## src/rtl/regfile_sequencer.sv

```systemverilog
// regfile_sequencer: multi-cycle control FSM for the 16-bit datapath.
// Accepts one instruction per start handshake in WAIT, then walks the
// register file and datapath strobes through read, execute and writeback.
// Strobe outputs are held in registers that are loaded with the values
// belonging to the state being entered. Writes and loads are additionally
// masked by reset, so that nothing updates on an edge where reset is high.
module regfile_sequencer (
    input  logic        clk,
    input  logic        reset,
    input  logic        s,
    input  logic [15:0] in,
    output logic        w,
    output logic [2:0]  readnum,
    output logic [2:0]  writenum,
    output logic        write,
    output logic        loada,
    output logic        loadb,
    output logic        loadc,
    output logic        loads,
    output logic        asel,
    output logic        bsel,
    output logic [1:0]  vsel,
    output logic [1:0]  shift,
    output logic [1:0]  aluop,
    output logic [15:0] sximm8
);

    typedef enum logic [2:0] {
        S_WAIT   = 3'd0,
        S_DECODE = 3'd1,
        S_GET_A  = 3'd2,
        S_GET_B  = 3'd3,
        S_ALU    = 3'd4,
        S_WR_REG = 3'd5,
        S_WR_IMM = 3'd6
    } state_t;

    state_t      state_q, state_d;
    logic [15:0] ir_q, ir_d;

    logic        w_q, w_d;
    logic [2:0]  readnum_q, readnum_d;
    logic [2:0]  writenum_q, writenum_d;
    logic        write_q, write_d;
    logic        loada_q, loada_d;
    logic        loadb_q, loadb_d;
    logic        loadc_q, loadc_d;
    logic        loads_q, loads_d;
    logic        asel_q, asel_d;
    logic [1:0]  vsel_q, vsel_d;
    logic [1:0]  shift_q, shift_d;
    logic [1:0]  aluop_q, aluop_d;

    // Instruction fields of the captured instruction
    logic [2:0] opcode_s;
    logic [1:0] op_s;
    logic [2:0] rn_s;
    logic [2:0] rd_s;
    logic [1:0] sh_s;
    logic [2:0] rm_s;

    assign opcode_s = ir_q[15:13];
    assign op_s     = ir_q[12:11];
    assign rn_s     = ir_q[10:8];
    assign rd_s     = ir_q[7:5];
    assign sh_s     = ir_q[4:3];
    assign rm_s     = ir_q[2:0];

    // Instruction classes
    logic is_mov_imm_s;
    logic is_mov_reg_s;
    logic is_alu_s;
    logic is_cmp_s;
    logic is_mvn_s;

    assign is_mov_imm_s = (opcode_s == 3'b110) && (op_s == 2'b10);
    assign is_mov_reg_s = (opcode_s == 3'b110) && (op_s == 2'b00);
    assign is_alu_s     = (opcode_s == 3'b101);
    assign is_cmp_s     = is_alu_s && (op_s == 2'b01);
    assign is_mvn_s     = is_alu_s && (op_s == 2'b11);

    // Next-state and instruction capture
    always_comb begin
        state_d = state_q;
        ir_d    = ir_q;
        case (state_q)
            S_WAIT: begin
                if (s) begin
                    state_d = S_DECODE;
                    ir_d    = in;
                end else begin
                    state_d = S_WAIT;
                end
            end
            S_DECODE: begin
                if (is_mov_imm_s) begin
                    state_d = S_WR_IMM;
                end else if (is_mov_reg_s || is_mvn_s) begin
                    state_d = S_GET_B;
                end else if (is_alu_s) begin
                    state_d = S_GET_A;
                end else begin
                    state_d = S_WAIT;
                end
            end
            S_GET_A:  state_d = S_GET_B;
            S_GET_B:  state_d = S_ALU;
            S_ALU: begin
                if (is_cmp_s) begin
                    state_d = S_WAIT;
                end else begin
                    state_d = S_WR_REG;
                end
            end
            S_WR_REG: state_d = S_WAIT;
            S_WR_IMM: state_d = S_WAIT;
            default:  state_d = S_WAIT;
        endcase
    end

    // Moore output values for the state being entered; DECODE drives nothing,
    // so the freshly captured instruction is never needed on the accepting edge
    always_comb begin
        w_d        = 1'b0;
        readnum_d  = 3'd0;
        writenum_d = 3'd0;
        write_d    = 1'b0;
        loada_d    = 1'b0;
        loadb_d    = 1'b0;
        loadc_d    = 1'b0;
        loads_d    = 1'b0;
        asel_d     = 1'b0;
        vsel_d     = 2'b00;
        shift_d    = 2'b00;
        aluop_d    = 2'b00;
        case (state_d)
            S_WAIT: begin
                w_d = 1'b1;
            end
            S_GET_A: begin
                readnum_d = rn_s;
                loada_d   = 1'b1;
            end
            S_GET_B: begin
                readnum_d = rm_s;
                loadb_d   = 1'b1;
            end
            S_ALU: begin
                shift_d = sh_s;
                if (is_mov_reg_s) begin
                    aluop_d = 2'b00;
                end else begin
                    aluop_d = op_s;
                end
                asel_d  = is_mov_reg_s || is_mvn_s;
                loadc_d = !is_cmp_s;
                loads_d = is_cmp_s;
            end
            S_WR_REG: begin
                writenum_d = rd_s;
                vsel_d     = 2'b00;
                write_d    = 1'b1;
            end
            S_WR_IMM: begin
                writenum_d = rn_s;
                vsel_d     = 2'b10;
                write_d    = 1'b1;
            end
            default: begin
                w_d = 1'b0;
            end
        endcase
    end

    // State, instruction register and registered outputs
    always_ff @(posedge clk) begin
        if (reset) begin
            state_q    <= S_WAIT;
            ir_q       <= 16'h0000;
            w_q        <= 1'b1;
            readnum_q  <= 3'd0;
            writenum_q <= 3'd0;
            write_q    <= 1'b0;
            loada_q    <= 1'b0;
            loadb_q    <= 1'b0;
            loadc_q    <= 1'b0;
            loads_q    <= 1'b0;
            asel_q     <= 1'b0;
            vsel_q     <= 2'b00;
            shift_q    <= 2'b00;
            aluop_q    <= 2'b00;
        end else begin
            state_q    <= state_d;
            ir_q       <= ir_d;
            w_q        <= w_d;
            readnum_q  <= readnum_d;
            writenum_q <= writenum_d;
            write_q    <= write_d;
            loada_q    <= loada_d;
            loadb_q    <= loadb_d;
            loadc_q    <= loadc_d;
            loads_q    <= loads_d;
            asel_q     <= asel_d;
            vsel_q     <= vsel_d;
            shift_q    <= shift_d;
            aluop_q    <= aluop_d;
        end
    end

    assign w        = w_q;
    assign readnum  = readnum_q;
    assign writenum = writenum_q;
    assign asel     = asel_q;
    assign bsel     = 1'b0;
    assign vsel     = vsel_q;
    assign shift    = shift_q;
    assign aluop    = aluop_q;
    assign sximm8   = {{8{ir_q[7]}}, ir_q[7:0]};

    // Update strobes are masked by reset so an interrupted instruction
    // cannot modify the register file or datapath registers
    assign write = write_q & ~reset;
    assign loada = loada_q & ~reset;
    assign loadb = loadb_q & ~reset;
    assign loadc = loadc_q & ~reset;
    assign loads = loads_q & ~reset;

endmodule

```

## config.mk

```make
export PLATFORM = asap7
export DESIGN_NAME = regfile_sequencer
export DESIGN_NICKNAME = d
export VERILOG_FILES = /design/src/rtl/regfile_sequencer.sv
export SDC_FILE = /design/constraint.sdc
export NUM_CORES = 1
export LEC_CHECK = 0
export BUFFER_PORTS_ARGS = -buffer_cell BUFx2_ASAP7_75t_R
export CAP_MARGIN = 20
export CELL_PAD_IN_SITES_DETAIL_PLACEMENT = 1
export CELL_PAD_IN_SITES_GLOBAL_PLACEMENT = 1
export CORE_MARGIN = 3
export CORE_UTILIZATION = 43
export CORNER = TC
export CTS_CLUSTER_SIZE = 14
export DETAILED_ROUTE_END_ITERATION = 12
export GPL_TIMING_DRIVEN = 1
export PLACE_DENSITY_LB_ADDON = 0.1
export SETUP_SLACK_MARGIN = 20.0
export SLEW_MARGIN = 20
export SYNTH_ARGS = -nofsm -noshare
export SYNTH_HDL_FRONTEND = slang
export SYNTH_SLANG_ARGS = --single-unit
```

## constraint.sdc

```tcl
# times in ps, capacitances in fF
create_clock -name clk -period 450 [get_ports clk]
set_input_delay 0 -clock clk [delete_from_list [all_inputs] [get_ports clk]]
set_output_delay 0 -clock clk [all_outputs]
set_load 2 [all_outputs]
```

# Word-level counts from Yosys, hierarchy flattened
# Index checks and enable logic that the tools add are counted.
[totals] register_bits=38 in_bits=19 output_inout_bits=36 wordCells=61
[classes] n_eq_ne=14 n_mux=13 n_bitwise=7 n_reduce_logical=13
[ops] cell="3-bit equality test, second input constant" count=6
[ops] cell="3-bit one-hot mux with 5 select lines" count=1
[ops] cell="3-bit by 2-bit equality test with 1-bit output, second input constant" count=4
[ops] cell="3-bit one-hot mux with 2 select lines" count=2
[ops] cell="3-bit logical NOT" count=2
[ops] cell="2-bit 2-to-1 mux" count=3
[ops] cell="3-bit 2-to-1 mux" count=2
[ops] cell="1-bit bitwise AND" count=5
[ops] cell="1-bit 2-to-1 mux" count=5
[ops] cell="2-bit equality test, second input constant" count=2
[ops] cell="1-bit logical AND" count=4
[ops] cell="2-bit OR reduction" count=2
[ops] cell="3-bit by 1-bit equality test with 1-bit output, second input constant" count=1
[ops] cell="3-bit OR reduction" count=1
[ops] cell="2-bit by 1-bit equality test with 1-bit output, second input constant" count=1
[ops] cell="2-bit logical NOT" count=1
[ops] cell="1-bit inverter" count=2
[ops] cell="2-bit AND reduction" count=1
[ops] cell="1-bit logical NOT" count=1
[ops] cell="1-bit logical OR" count=1

# Depth between registers and ports, before layout
# Gate-level depths: netlist (run 1).
[depth] ltp_word=9 mapped_depth=6

# Worst setup path before layout (run 1)
# Ideal clock, no wire load.
[synth_timing] kind="reg-to-reg" start="reg ir_q[13]" end="reg w_q, in the netlist w" arrival_ps=234.8 t_required_ps=429.9 slack_ps=195.1 stages_incl_launch_ff=7 n_path_buf=1 cell_sequence="DFFHQNx1 INVx1 AND5x2 OR2x2 BUFx3 AND4x1 OA211x2"
[synth_via] elab_chain_len=8 word_cells_on_any_way=14 cone_classes="2 x eq/ne; 6 x mux; 6 x reduce/logical"
[synth_lines] item="from (decl)" line_no="39" text="logic [15:0] ir_q, ir_d;"
[synth_lines] item="from (signal assigned)" line_no="194" text="ir_q <= ir_d;"
[synth_lines] item="3-bit equality test (on tied branches)" line_no="76, 77, 78"
[synth_lines] item="1-bit logical AND (on tied branches)" line_no="77, 80"
[synth_lines] item="1-bit logical OR" line_no="98" text="end else if (is_mov_reg_s || is_mvn_s) begin"
[synth_lines] item="2-bit 2-to-1 mux" line_no="98"
[synth_lines] item="3-bit 2-to-1 mux" line_no="96" text="if (is_mov_imm_s) begin"
[synth_lines] item="3-bit one-hot mux with 5 select lines *" line_no="86" text="case (state_q)"
[synth_lines] item="3-bit logical NOT *" line_no="136" text="case (state_d)"
[synth_lines] item="1-bit 2-to-1 mux *" line_no="136"
[synth_lines] item="to (signal assigned)" line_no="195" text="w_q <= w_d;"
[synth_lines] item="to (decl)" line_no="41" text="logic w_q, w_d;"
# Mark *: on every way between the ends. The rest lies on a longest branch, timed or not.
# A chain may end at the register's enable or synchronous reset.

# Worst setup path in the final report (run 1)
# Same ends and word-level chain as after synthesis.

==> impl_metrics.yaml, run 1 <==
route:
  drc: 0
  wl_um: 605
  drtIter0Drc: 39
  num_vias: 1791
  wl_per_cell_um: 1.94
  drtPass1Iterations: 3
  drtAntennaViolNets: 0
  vias_per_cell: 5.74
min_path:
  hold_class: "in -> reg"
logic_synthesis:
  syn_area_sq_um: 24.2
  avgSynthCellArea_sq_um: 0.127
  yosys-top-cells-area: "DFFHQNx1 44%, OA211x2 8.2%, BUFx2 7.2%, NAND2x1 7.2%, INVx1 5.8%"
  ys_seq_area_frac: 0.445
  netlist.area_leader.share: 0.445
  syn_inst: 191
  synth_warnings: 1
  synth_area_leader_cell: "DFFHQNx1"
  ys_ff_latch: 37
  yosysUniqueCellTypes: 28
global_routing:
  grt_pass1_vias: 1809
  grt_util_all_layers: 0.0409
  grt_pass1_wl_um: 930
  gr-total-overflow: 0
  grt_max_degree: 33
sta:
  whs_ps: 5.21
  report.final.setup_viol: 0
  rsz0062_at_grt: "no"
  setup_ws_ps: 195
  worst_pin_slew_ps: 122
  hold_viol_final: 0
  post-route-period-util: 0.567
  final-max-slew-violation-count: 0
  slew_headroom: 0.618
  worst_clock_skew_ps: 4.99
  finalSetupTns_ps: 0
  max_freq_ghz: 3.92
  finalCriticalPeriod_ps: 255
final_layout:
  finalNonFillerCells: 312
  nets: 278
  layout-drive-gt1-share: 0.485
  syn_to_final_growth_pct: 27.4
  fin_util: 0.590
  fin_area_sq_um: 30.9
  n_antenna_cell: 0
clocking:
  clockBufferDepth: 2
  cts_tree: "done"
  numCtsBuffers: 5
  clockRootBuffer: "BUFx2"
  clk_latency_ps: 53
  clkTransAtPathRegs_ps: 32
  cts_num_sinks: 37
  h-tree-depth: 2
worst_setup_path:
  cp_data_arrival_time_ps: 296
  critical_path.cell_chain: "INVx1 > AND5x2 > OR2x2 > AND4x1 > OA211x2"
  reg2reg_slack_ps: 195
  cp_max_fo: 5
  critical_path.top_delay_family: "simple AND/OR/NAND/NOR gates"
  crit_path_start_kind: "flip-flop"
  endpoint_kind: "flip-flop"
  worstSetupPathType: "reg -> reg"
  slowest_stage: "DFFHQNx1"
  required_ps: 491
  slowest_delay_ps: 77
  path_buf_inv: 1
die:
  die_h_um: 13.5
  core_sq_um: 52.3
  dieArea_sq_um: 182
  initial_utilization: 0.463
  ios: 55
  num_rows: 26
  die_x_um: 13.5
place:
  post-dp-hpwl_um: 476
  pre_cts_ws_ps: 197
  port_buffers: 52
  gp_congestion: 0.497
  place_inst: 270
  place_area_sq_um: 27.6
status:
  status: "finished clean"
pwr:
  ir_drop_uv: 1400
  p_total_mw: 0.204
  p_per_area_mw_per_mm2: 6610
  leakagePower_nw: 26.3
job:
  max_cap_viol_count: 0
cell usage after synthesis:
cell	number
AND2x2	4
AND4x1	1
AND5x2	1
AO21x1	5
AO31x2	1
AOI211x1	1
AOI21x1	7
BUFx2	24
BUFx3	1
BUFx6f	2
DFFHQNx1	37
INVx1	32
INVx4	1
NAND2x1	20
NAND2x2	1
NOR2x1	12
NOR3x1	1
OA211x2	17
OA21x2	1
OAI21x1	1
OAI22x1	3
OR2x2	3
OR2x4	1
OR3x1	8
OR4x1	1
OR4x2	1
OR5x1	3
TIELOx1	1
cells by family (layout without fill, tap and decap cells):
| group | Yosys count | after routing | synth area share |
|---|---|---|---|
| other | 1 | 2 | 0.00180 |
| AO/OA/AOI/OAI | 36 | 36 | 0.177 |
| buffers and inverters | 60 | 128 | 0.149 |
| AND/OR/NAND/NOR | 57 | 57 | 0.227 |
| flip-flops | 37 | 37 | 0.445 |
cell usage in the layout, fill, tap and decap left out:
cell type / n
BUFx3: 1
AO21x1: 5
NAND2x2: 1
AND5x2: 1
TIELOx1: 2
OAI21x1: 1
NOR3x1: 1
INVx4: 1
OAI22x1: 3
OA21x2: 1
AND2x2: 4
INVx1: 32
OR4x2: 1
OR4x1: 1
AND4x1: 1
OR2x4: 1
AO31x2: 1
OR2x2: 3
NAND2x1: 20
OR5x1: 3
NOR2x1: 12
AOI211x1: 1
BUFx10: 2
BUFx2: 92
DFFHQNx1: 37
AOI21x1: 7
OR3x1: 8
OA211x2: 17
report_power, final:
group / total (mW) / leakage (nW) / switching (mW) / internal [mW]
Clock: 0.0633 / 1.02 / 0.0313 / 0.0320
Combinational: 0.0329 / 17.0 / 0.0160 / 0.0169
Sequential: 0.108 / 8.23 / 0.00589 / 0.102
registers in the layout, indices dropped and copies added, names as in the netlist:
| signal | flops |
|---|---|
| ir_q | 16 |
| readnum | 3 |
| state_q | 3 |
| writenum | 3 |
| aluop | 2 |
| shift | 2 |
| asel | 1 |
| loada_q | 1 |
| loadb_q | 1 |
| loadc_q | 1 |
| loads_q | 1 |
| vsel | 1 |
| w | 1 |
| write_q | 1 |
tightest hold or removal path, cell delays in order:
cell	delay (ps)
BUFx2	13
INVx1	9
AO21x1	23
OAI21x1	14
NOR3x1	15
worst paths after layout:
check                                            from  cells past startpoint                   to
worst max-delay path            ir_q[13]$_SDFFE_PP0P_                      5         w$_SDFF_PP1_
worst min-delay path                                s                      5   loada_q$_SDFF_PP0_
worst max register to register  ir_q[13]$_SDFFE_PP0P_                      5         w$_SDFF_PP1_
worst min register to register   ir_q[4]$_SDFFE_PP0P_                      1  shift[1]$_SDFF_PP0_
area by class of cell:
class	count	area (sq um)
inverters	33	1.49
flip-flops and latches	37	10.8
fillers	413	21.4
tie cells	2	0.0875
repair buffers	87	6.36
well taps	52	1.52
multi-input cells	93	9.80
clock buffers	8	0.846
per-layer routing:
metal  routed length (um)  global-route usage  up-vias
M1                      -                   -      730
M2                    190              0.0670      937
M3                    296              0.0853       88
M4                     77              0.0306       36
M5                     41              0.0171        0
M6                      0                   0        0
M7                      0                   0        -
timing repair:
action,in CTS,in global routing
hold buffers,34,0
setup buffers,0,0
resized for setup,0,0
setup endpoints to repair,0,0
hold endpoints to repair,21,0
Power figures use the tool's default switching activity.
==> run 2, diff against run 1 <==
--- a/config.mk
+++ b/config.mk
@@ -10,7 +10,7 @@
 export CELL_PAD_IN_SITES_DETAIL_PLACEMENT = 1
 export CELL_PAD_IN_SITES_GLOBAL_PLACEMENT = 1
 export CORE_MARGIN = 3
-export CORE_UTILIZATION = 43
+export CORE_UTILIZATION = 40
 export CORNER = TC
 export CTS_CLUSTER_SIZE = 14
 export DETAILED_ROUTE_END_ITERATION = 12
==> constraint.sdc (replaced) <==
# times in ps, capacitances in fF
create_clock -name clk -period 260 [get_ports clk]
set_input_delay 0 -clock clk [delete_from_list [all_inputs] [get_ports clk]]
set_output_delay 0 -clock clk [all_outputs]
set_load 2 [all_outputs]
==> run 2 against run 1 <==
Against the previous run:
- sequential cell count is the same
- final cell count grew 5.4%
- sequential share of layout area fell by 1.8 points
- register-to-register slack lost 170 ps
- sequential power grew 71%
- critical path depth did not move
- non-clock buffer count rose by 15
- critical endpoint is now readnum[2]$_SDFF_PP0_
- largest cell class unchanged
==> impl_metrics.yaml, run 2 (synthesized netlist as in run 1, its figures left out) <==
final_layout:
  syn_to_final_growth_pct: 34.4
  fin_area_sq_um: 32.6
  n_antenna_cell: 0
  layout_commonest_cell: "BUFx2"
  final_cell_mix: "92 x BUFx2, 36 x DFFHQNx1, 32 x INVx1"
  layout-drive-gt1-share: 0.524
  nets: 293
  largest_reg_flops: 16
  max_flop_register: "ir_q"
worst_setup_path:
  crit_path_start_kind: "flip-flop"
  endpoint_kind: "flip-flop"
  required_ps: 298
  cp_data_arrival_time_ps: 278
  cp_max_fo: 4
  slowest_stage: "DFFHQNx1"
  critical_path.cell_chain: "NAND2x2 > OR5x1 > AO31x2 > OR3x2 > AOI21x1"
  worstSetupPathType: "reg -> reg"
  slowest_delay_ps: 75
place:
  gp_congestion: 0.521
  post-dp-hpwl_um: 476
  port_buffers: 52
  place_area_sq_um: 28.1
pwr:
  power_frac_comb: 0.181
  ir_drop_uv: 2480
  seq_power_share: 0.514
  internal-power_mw: 0.266
  clkPwrFrac: 0.306
  p_switching_mw: 0.0946
  switching_share: 0.262
  p_per_area_mw_per_mm2: 11100
  leakagePower_nw: 29.6
sta:
  finalCriticalPeriod_ps: 240
  final-max-slew-violation-count: 0
  rsz0062_at_grt: "yes"
  finalSetupTns_ps: 0
  slew_headroom: 0.816
  post-route-period-util: 0.921
  max_freq_ghz: 4.17
  worst_clock_skew_ps: 5.13
  hold_viol_final: 0
  worst_pin_slew_ps: 58.9
  report.final.setup_viol: 0
die:
  num_rows: 27
  die_x_um: 13.8
  die_h_um: 13.8
  initial_utilization: 0.431
  dieArea_sq_um: 190
  core_sq_um: 56.3
  ios: 55
route:
  wl_um: 638
  vias_per_cell: 5.55
  drtPass1Iterations: 2
  wl_m3_um: 281
  wl_per_cell_um: 1.94
  wl_m4_um: 112
  drtAntennaViolNets: 0
  drc: 0
  drtIter0Drc: 62
  wl_m2_um: 209
  num_vias: 1825
clocking:
  clkTransAtPathRegs_ps: 34
  clockRootBuffer: "BUFx2"
  numCtsBuffers: 5
  clockBufferDepth: 2
  cts_num_sinks: 37
  h-tree-depth: 2
  clk_latency_ps: 52
  cts_tree: "done"
global_routing:
  grt_util_all_layers: 0.0399
  grt_max_degree: 33
  gr-total-overflow: 0
  grt_pass1_vias: 1873
  grt_pass1_wl_um: 958
min_path:
  hold_class: "in -> reg"
status:
  status: "finished clean"
job:
  max_cap_viol_count: 0
run 2: layout make-up:
type,count,area [sq um]
Sequential cell,37,10.8
Fill cell,449,23.7
Tap cell,54,1.57
Inverter,33,1.49
Tie cell,2,0.0875
Clock buffer,8,0.846
Multi-Input combinational cell,93,10.0
Timing Repair Buffer,102,7.79
run 2: repair_timing:
item	in CTS	in global routing
setup buffers	3	7
resized for setup	3	1
pin swaps	2	8
setup endpoints to repair	9	20
hold buffers	34	0
endpoints found under the hold margin	20	0
run 2: worst paths after layout:
path	startpoint	to	slack, ps	cells after the start
setup / recovery	ir_q[11]$_SDFFE_PP0P_	readnum[2]$_SDFF_PP0_	20	5
hold / removal	s	loada_q$_SDFF_PP0_	6	5
setup reg to reg	ir_q[11]$_SDFFE_PP0P_	readnum[2]$_SDFF_PP0_	20	5
hold reg to reg	ir_q[4]$_SDFFE_PP0P_	shift[1]$_SDFF_PP0_	60	1
run 2: critical path, delay by kind of cell, from the launching register on:
| family | cells | cell delay (ps) |
|---|---|---|
| AO/OA/AOI/OAI | 2 | 42 |
| flip-flops | 1 | 75 |
| AND/OR/NAND/NOR | 3 | 107 |
run 2: routing by layer:
layer | track usage | share of wire
M2 | 0.0664 | 0.33
M5 | 0.0164 | 0.056
M3 | 0.0723 | 0.44
M4 | 0.0424 | 0.18
M6 | 0 | 0
M7 | 0 | 0
run 2: power groups by stage:
stage	Clock, mW	Sequential [mW]	Combinational [mW]
2_1_floorplan	0	0.192	0.0409
3_3_place_gp	0	0.193	0.0508
3_5_place_dp	0	0.193	0.0517
4_1_cts	0.110	0.185	0.0634
5_1_grt	0.115	0.186	0.0691
6_report	0.110	0.185	0.0652
run 2: metrics by stage:
stage	std cells	hold WS (ps)	power [mW]	utilization	setup slack, ps
finish	329	6.02	0.361	0.579	20.4
global route	329	3.46	0.370	0.579	14.5
CTS	322	4.52	0.359	0.568	19.1
detailed placement	277	35.8	0.245	0.500	14.5
global placement	277	34.2	0.244	0.500	19.8
floorplan	192	14.2	0.233	-	12.1
==> run 3, diff against run 2 <==
--- a/config.mk
+++ b/config.mk
@@ -9,6 +9,7 @@
 export CAP_MARGIN = 20
 export CELL_PAD_IN_SITES_DETAIL_PLACEMENT = 1
 export CELL_PAD_IN_SITES_GLOBAL_PLACEMENT = 1
+export CORE_ASPECT_RATIO = 1.5
 export CORE_MARGIN = 3
 export CORE_UTILIZATION = 40
 export CORNER = TC
==> constraint.sdc (replaced) <==
# times in ps, capacitances in fF
create_clock -name clk -period 260 [get_ports clk]
set_input_delay 13 -clock clk [delete_from_list [all_inputs] [get_ports clk]]
set_output_delay 13 -clock clk [all_outputs]
set_load 2 [all_outputs]
==> run 3 against run 2 <==
Against the previous run:
- worst setup slack gained 0.67 ps
- final area shrank 4.2%
- via count fell by 7.2%
- wire length fell by 4.9%
==> impl_metrics.yaml, run 3 (synthesized netlist as in run 1, its figures left out) <==
pwr:
  leakagePower_nw: 27.4
  switching_share: 0.283
  p_switching_mw: 0.0941
  seq_power_share: 0.558
  power_frac_comb: 0.178
  ir_drop_uv: 2350
  p_per_area_mw_per_mm2: 10600
  clkPwrFrac: 0.264
  internal-power_mw: 0.238
clocking:
  cts_num_sinks: 37
  clockBufferDepth: 2
  h-tree-depth: 2
  clkTransAtPathRegs_ps: 35
  clk_latency_ps: 53
  cts_tree: "done"
  clockRootBuffer: "BUFx2"
  numCtsBuffers: 5
job:
  max_cap_viol_count: 0
route:
  num_vias: 1693
  vias_per_cell: 5.24
  drc: 0
  drtAntennaViolNets: 0
  drtIter0Drc: 56
  wl_per_cell_um: 1.88
  wl_um: 607
  drtPass1Iterations: 2
die:
  num_rows: 34
  core_sq_um: 58.0
  die_h_um: 15.5
  initial_utilization: 0.418
  die_x_um: 12.4
  dieArea_sq_um: 192
  ios: 55
worst_setup_path:
  r2r_cells: 5
  slowest_stage: "DFFHQNx1"
  cp.depth: 5
  cp_max_fo: 7
  critical_path.cell_chain: "INVx4 > OR5x1 > AO31x2 > OR3x2 > NOR3x1"
  cp_data_arrival_time_ps: 278
  slowest_delay_ps: 70
  required_ps: 299
  critical_path.top_delay_family: "simple AND/OR/NAND/NOR gates"
  path_buf_inv: 1
  endpoint_kind: "flip-flop"
  worstSetupPathType: "reg -> reg"
  crit_path_start_kind: "flip-flop"
final_layout:
  syn_to_final_growth_pct: 28.7
  max_flop_register: "ir_q"
  layout-drive-gt1-share: 0.490
  final_cell_mix: "76 x BUFx2, 36 x DFFHQNx1, 32 x INVx1"
  largest_reg_flops: 16
  fillers: 442
  fin_util: 0.538
  fin_area_sq_um: 31.2
  n_antenna_cell: 0
  layout_commonest_cell: "BUFx2"
  nets: 273
sta:
  post-route-period-util: 0.919
  final-max-slew-violation-count: 0
  finalSetupTns_ps: 0
  hold_viol_final: 0
  rsz0062_at_grt: "yes"
  setup_ws_ps: 21.1
  finalCriticalPeriod_ps: 239
  worst_clock_skew_ps: 4.83
  slew_headroom: 0.808
  worst_pin_slew_ps: 61.6
  report.final.setup_viol: 0
  whs_ps: 3.17
  max_freq_ghz: 4.19
global_routing:
  gr-usage-m3: 0.0829
  gr-usage-m2: 0.0561
  use_m4: 0.0301
  grt_pass1_wl_um: 909
  grt_util_all_layers: 0.0377
  gr-total-overflow: 0
  grt_max_degree: 33
  grt-busiest-layer: "M3"
  grt_pass1_vias: 1758
place:
  place_area_sq_um: 28.4
  gp_congestion: 0.523
  pre_cts_ws_ps: 15.4
  post-dp-hpwl_um: 491
  port_buffers: 52
min_path:
  hold_path_depth: 3
  hold_class: "in -> reg"
status:
  status: "finished clean"
[run 3: cell types whose count changed in the layout (fill, tap and decap cells not counted), sizes merged]
cell  change
BUF      -21
INV       +1
[run 3: path summary, 6_finish.rpt]
kind                                       startpoint               endpoint  slack, ps
worst min-delay path                           in[13]  ir_q[13]$_SDFFE_PP0P_          3
worst max register to register  state_q[1]$_SDFF_PP0_     loada_q$_SDFF_PP0_         21
worst min register to register   ir_q[3]$_SDFFE_PP0P_    shift[0]$_SDFF_PP0_         59
worst max-delay path            state_q[1]$_SDFF_PP0_     loada_q$_SDFF_PP0_         21
[run 3: layout make-up]
| class | count | area, sq um | share of cell area |
|---|---|---|---|
| clock buffers | 7 | 0.554 | 0.0177 |
| flip-flops and latches | 37 | 10.8 | 0.346 |
| clock inverters | 1 | 0.0729 | 0.00234 |
| repair buffers | 82 | 6.21 | 0.199 |
| well taps | 68 | 1.98 | 0.0635 |
| multi-input cells | 93 | 10.0 | 0.321 |
| inverters | 33 | 1.49 | 0.0476 |
| tie cells | 2 | 0.0875 | 0.00280 |
[run 3: power by group through the flow]
stage | sequential [mW] | combinational [mW] | clock, mW
finish | 0.185 | 0.0590 | 0.0878
global route | 0.186 | 0.0623 | 0.0926
CTS | 0.185 | 0.0585 | 0.0881
detailed placement | 0.193 | 0.0518 | 0
global placement | 0.193 | 0.0510 | 0
floorplan | 0.192 | 0.0409 | 0
[run 3: metrics by stage]
stage / total power, mW / instances
after global routing: 0.341 / 323
after detailed placement: 0.245 / 290
after floorplan: 0.233 / 192
after global placement: 0.244 / 290
final: 0.332 / 323
after CTS: 0.332 / 318
[run 3: routing by layer]
layer | vias up | routed length (um)
M5 | 0 | 33
M4 | 32 | 79
M1 | 720 | -
M6 | 0 | 0
M7 | - | 0
M3 | 70 | 312
M2 | 871 | 182
[run 3: repair_timing]
item,in CTS,in global routing
endpoints found under the hold margin,19,1
setup buffers,3,4
gates resized for setup,4,1
endpoints found under the setup margin,10,12
cloned,0,0
pin swaps,2,7
hold buffers,17,1
[run 3: worst min-delay path, stage by stage]
cell and delay, ps:
BUFx2 15, BUFx2 17, OA211x2 30
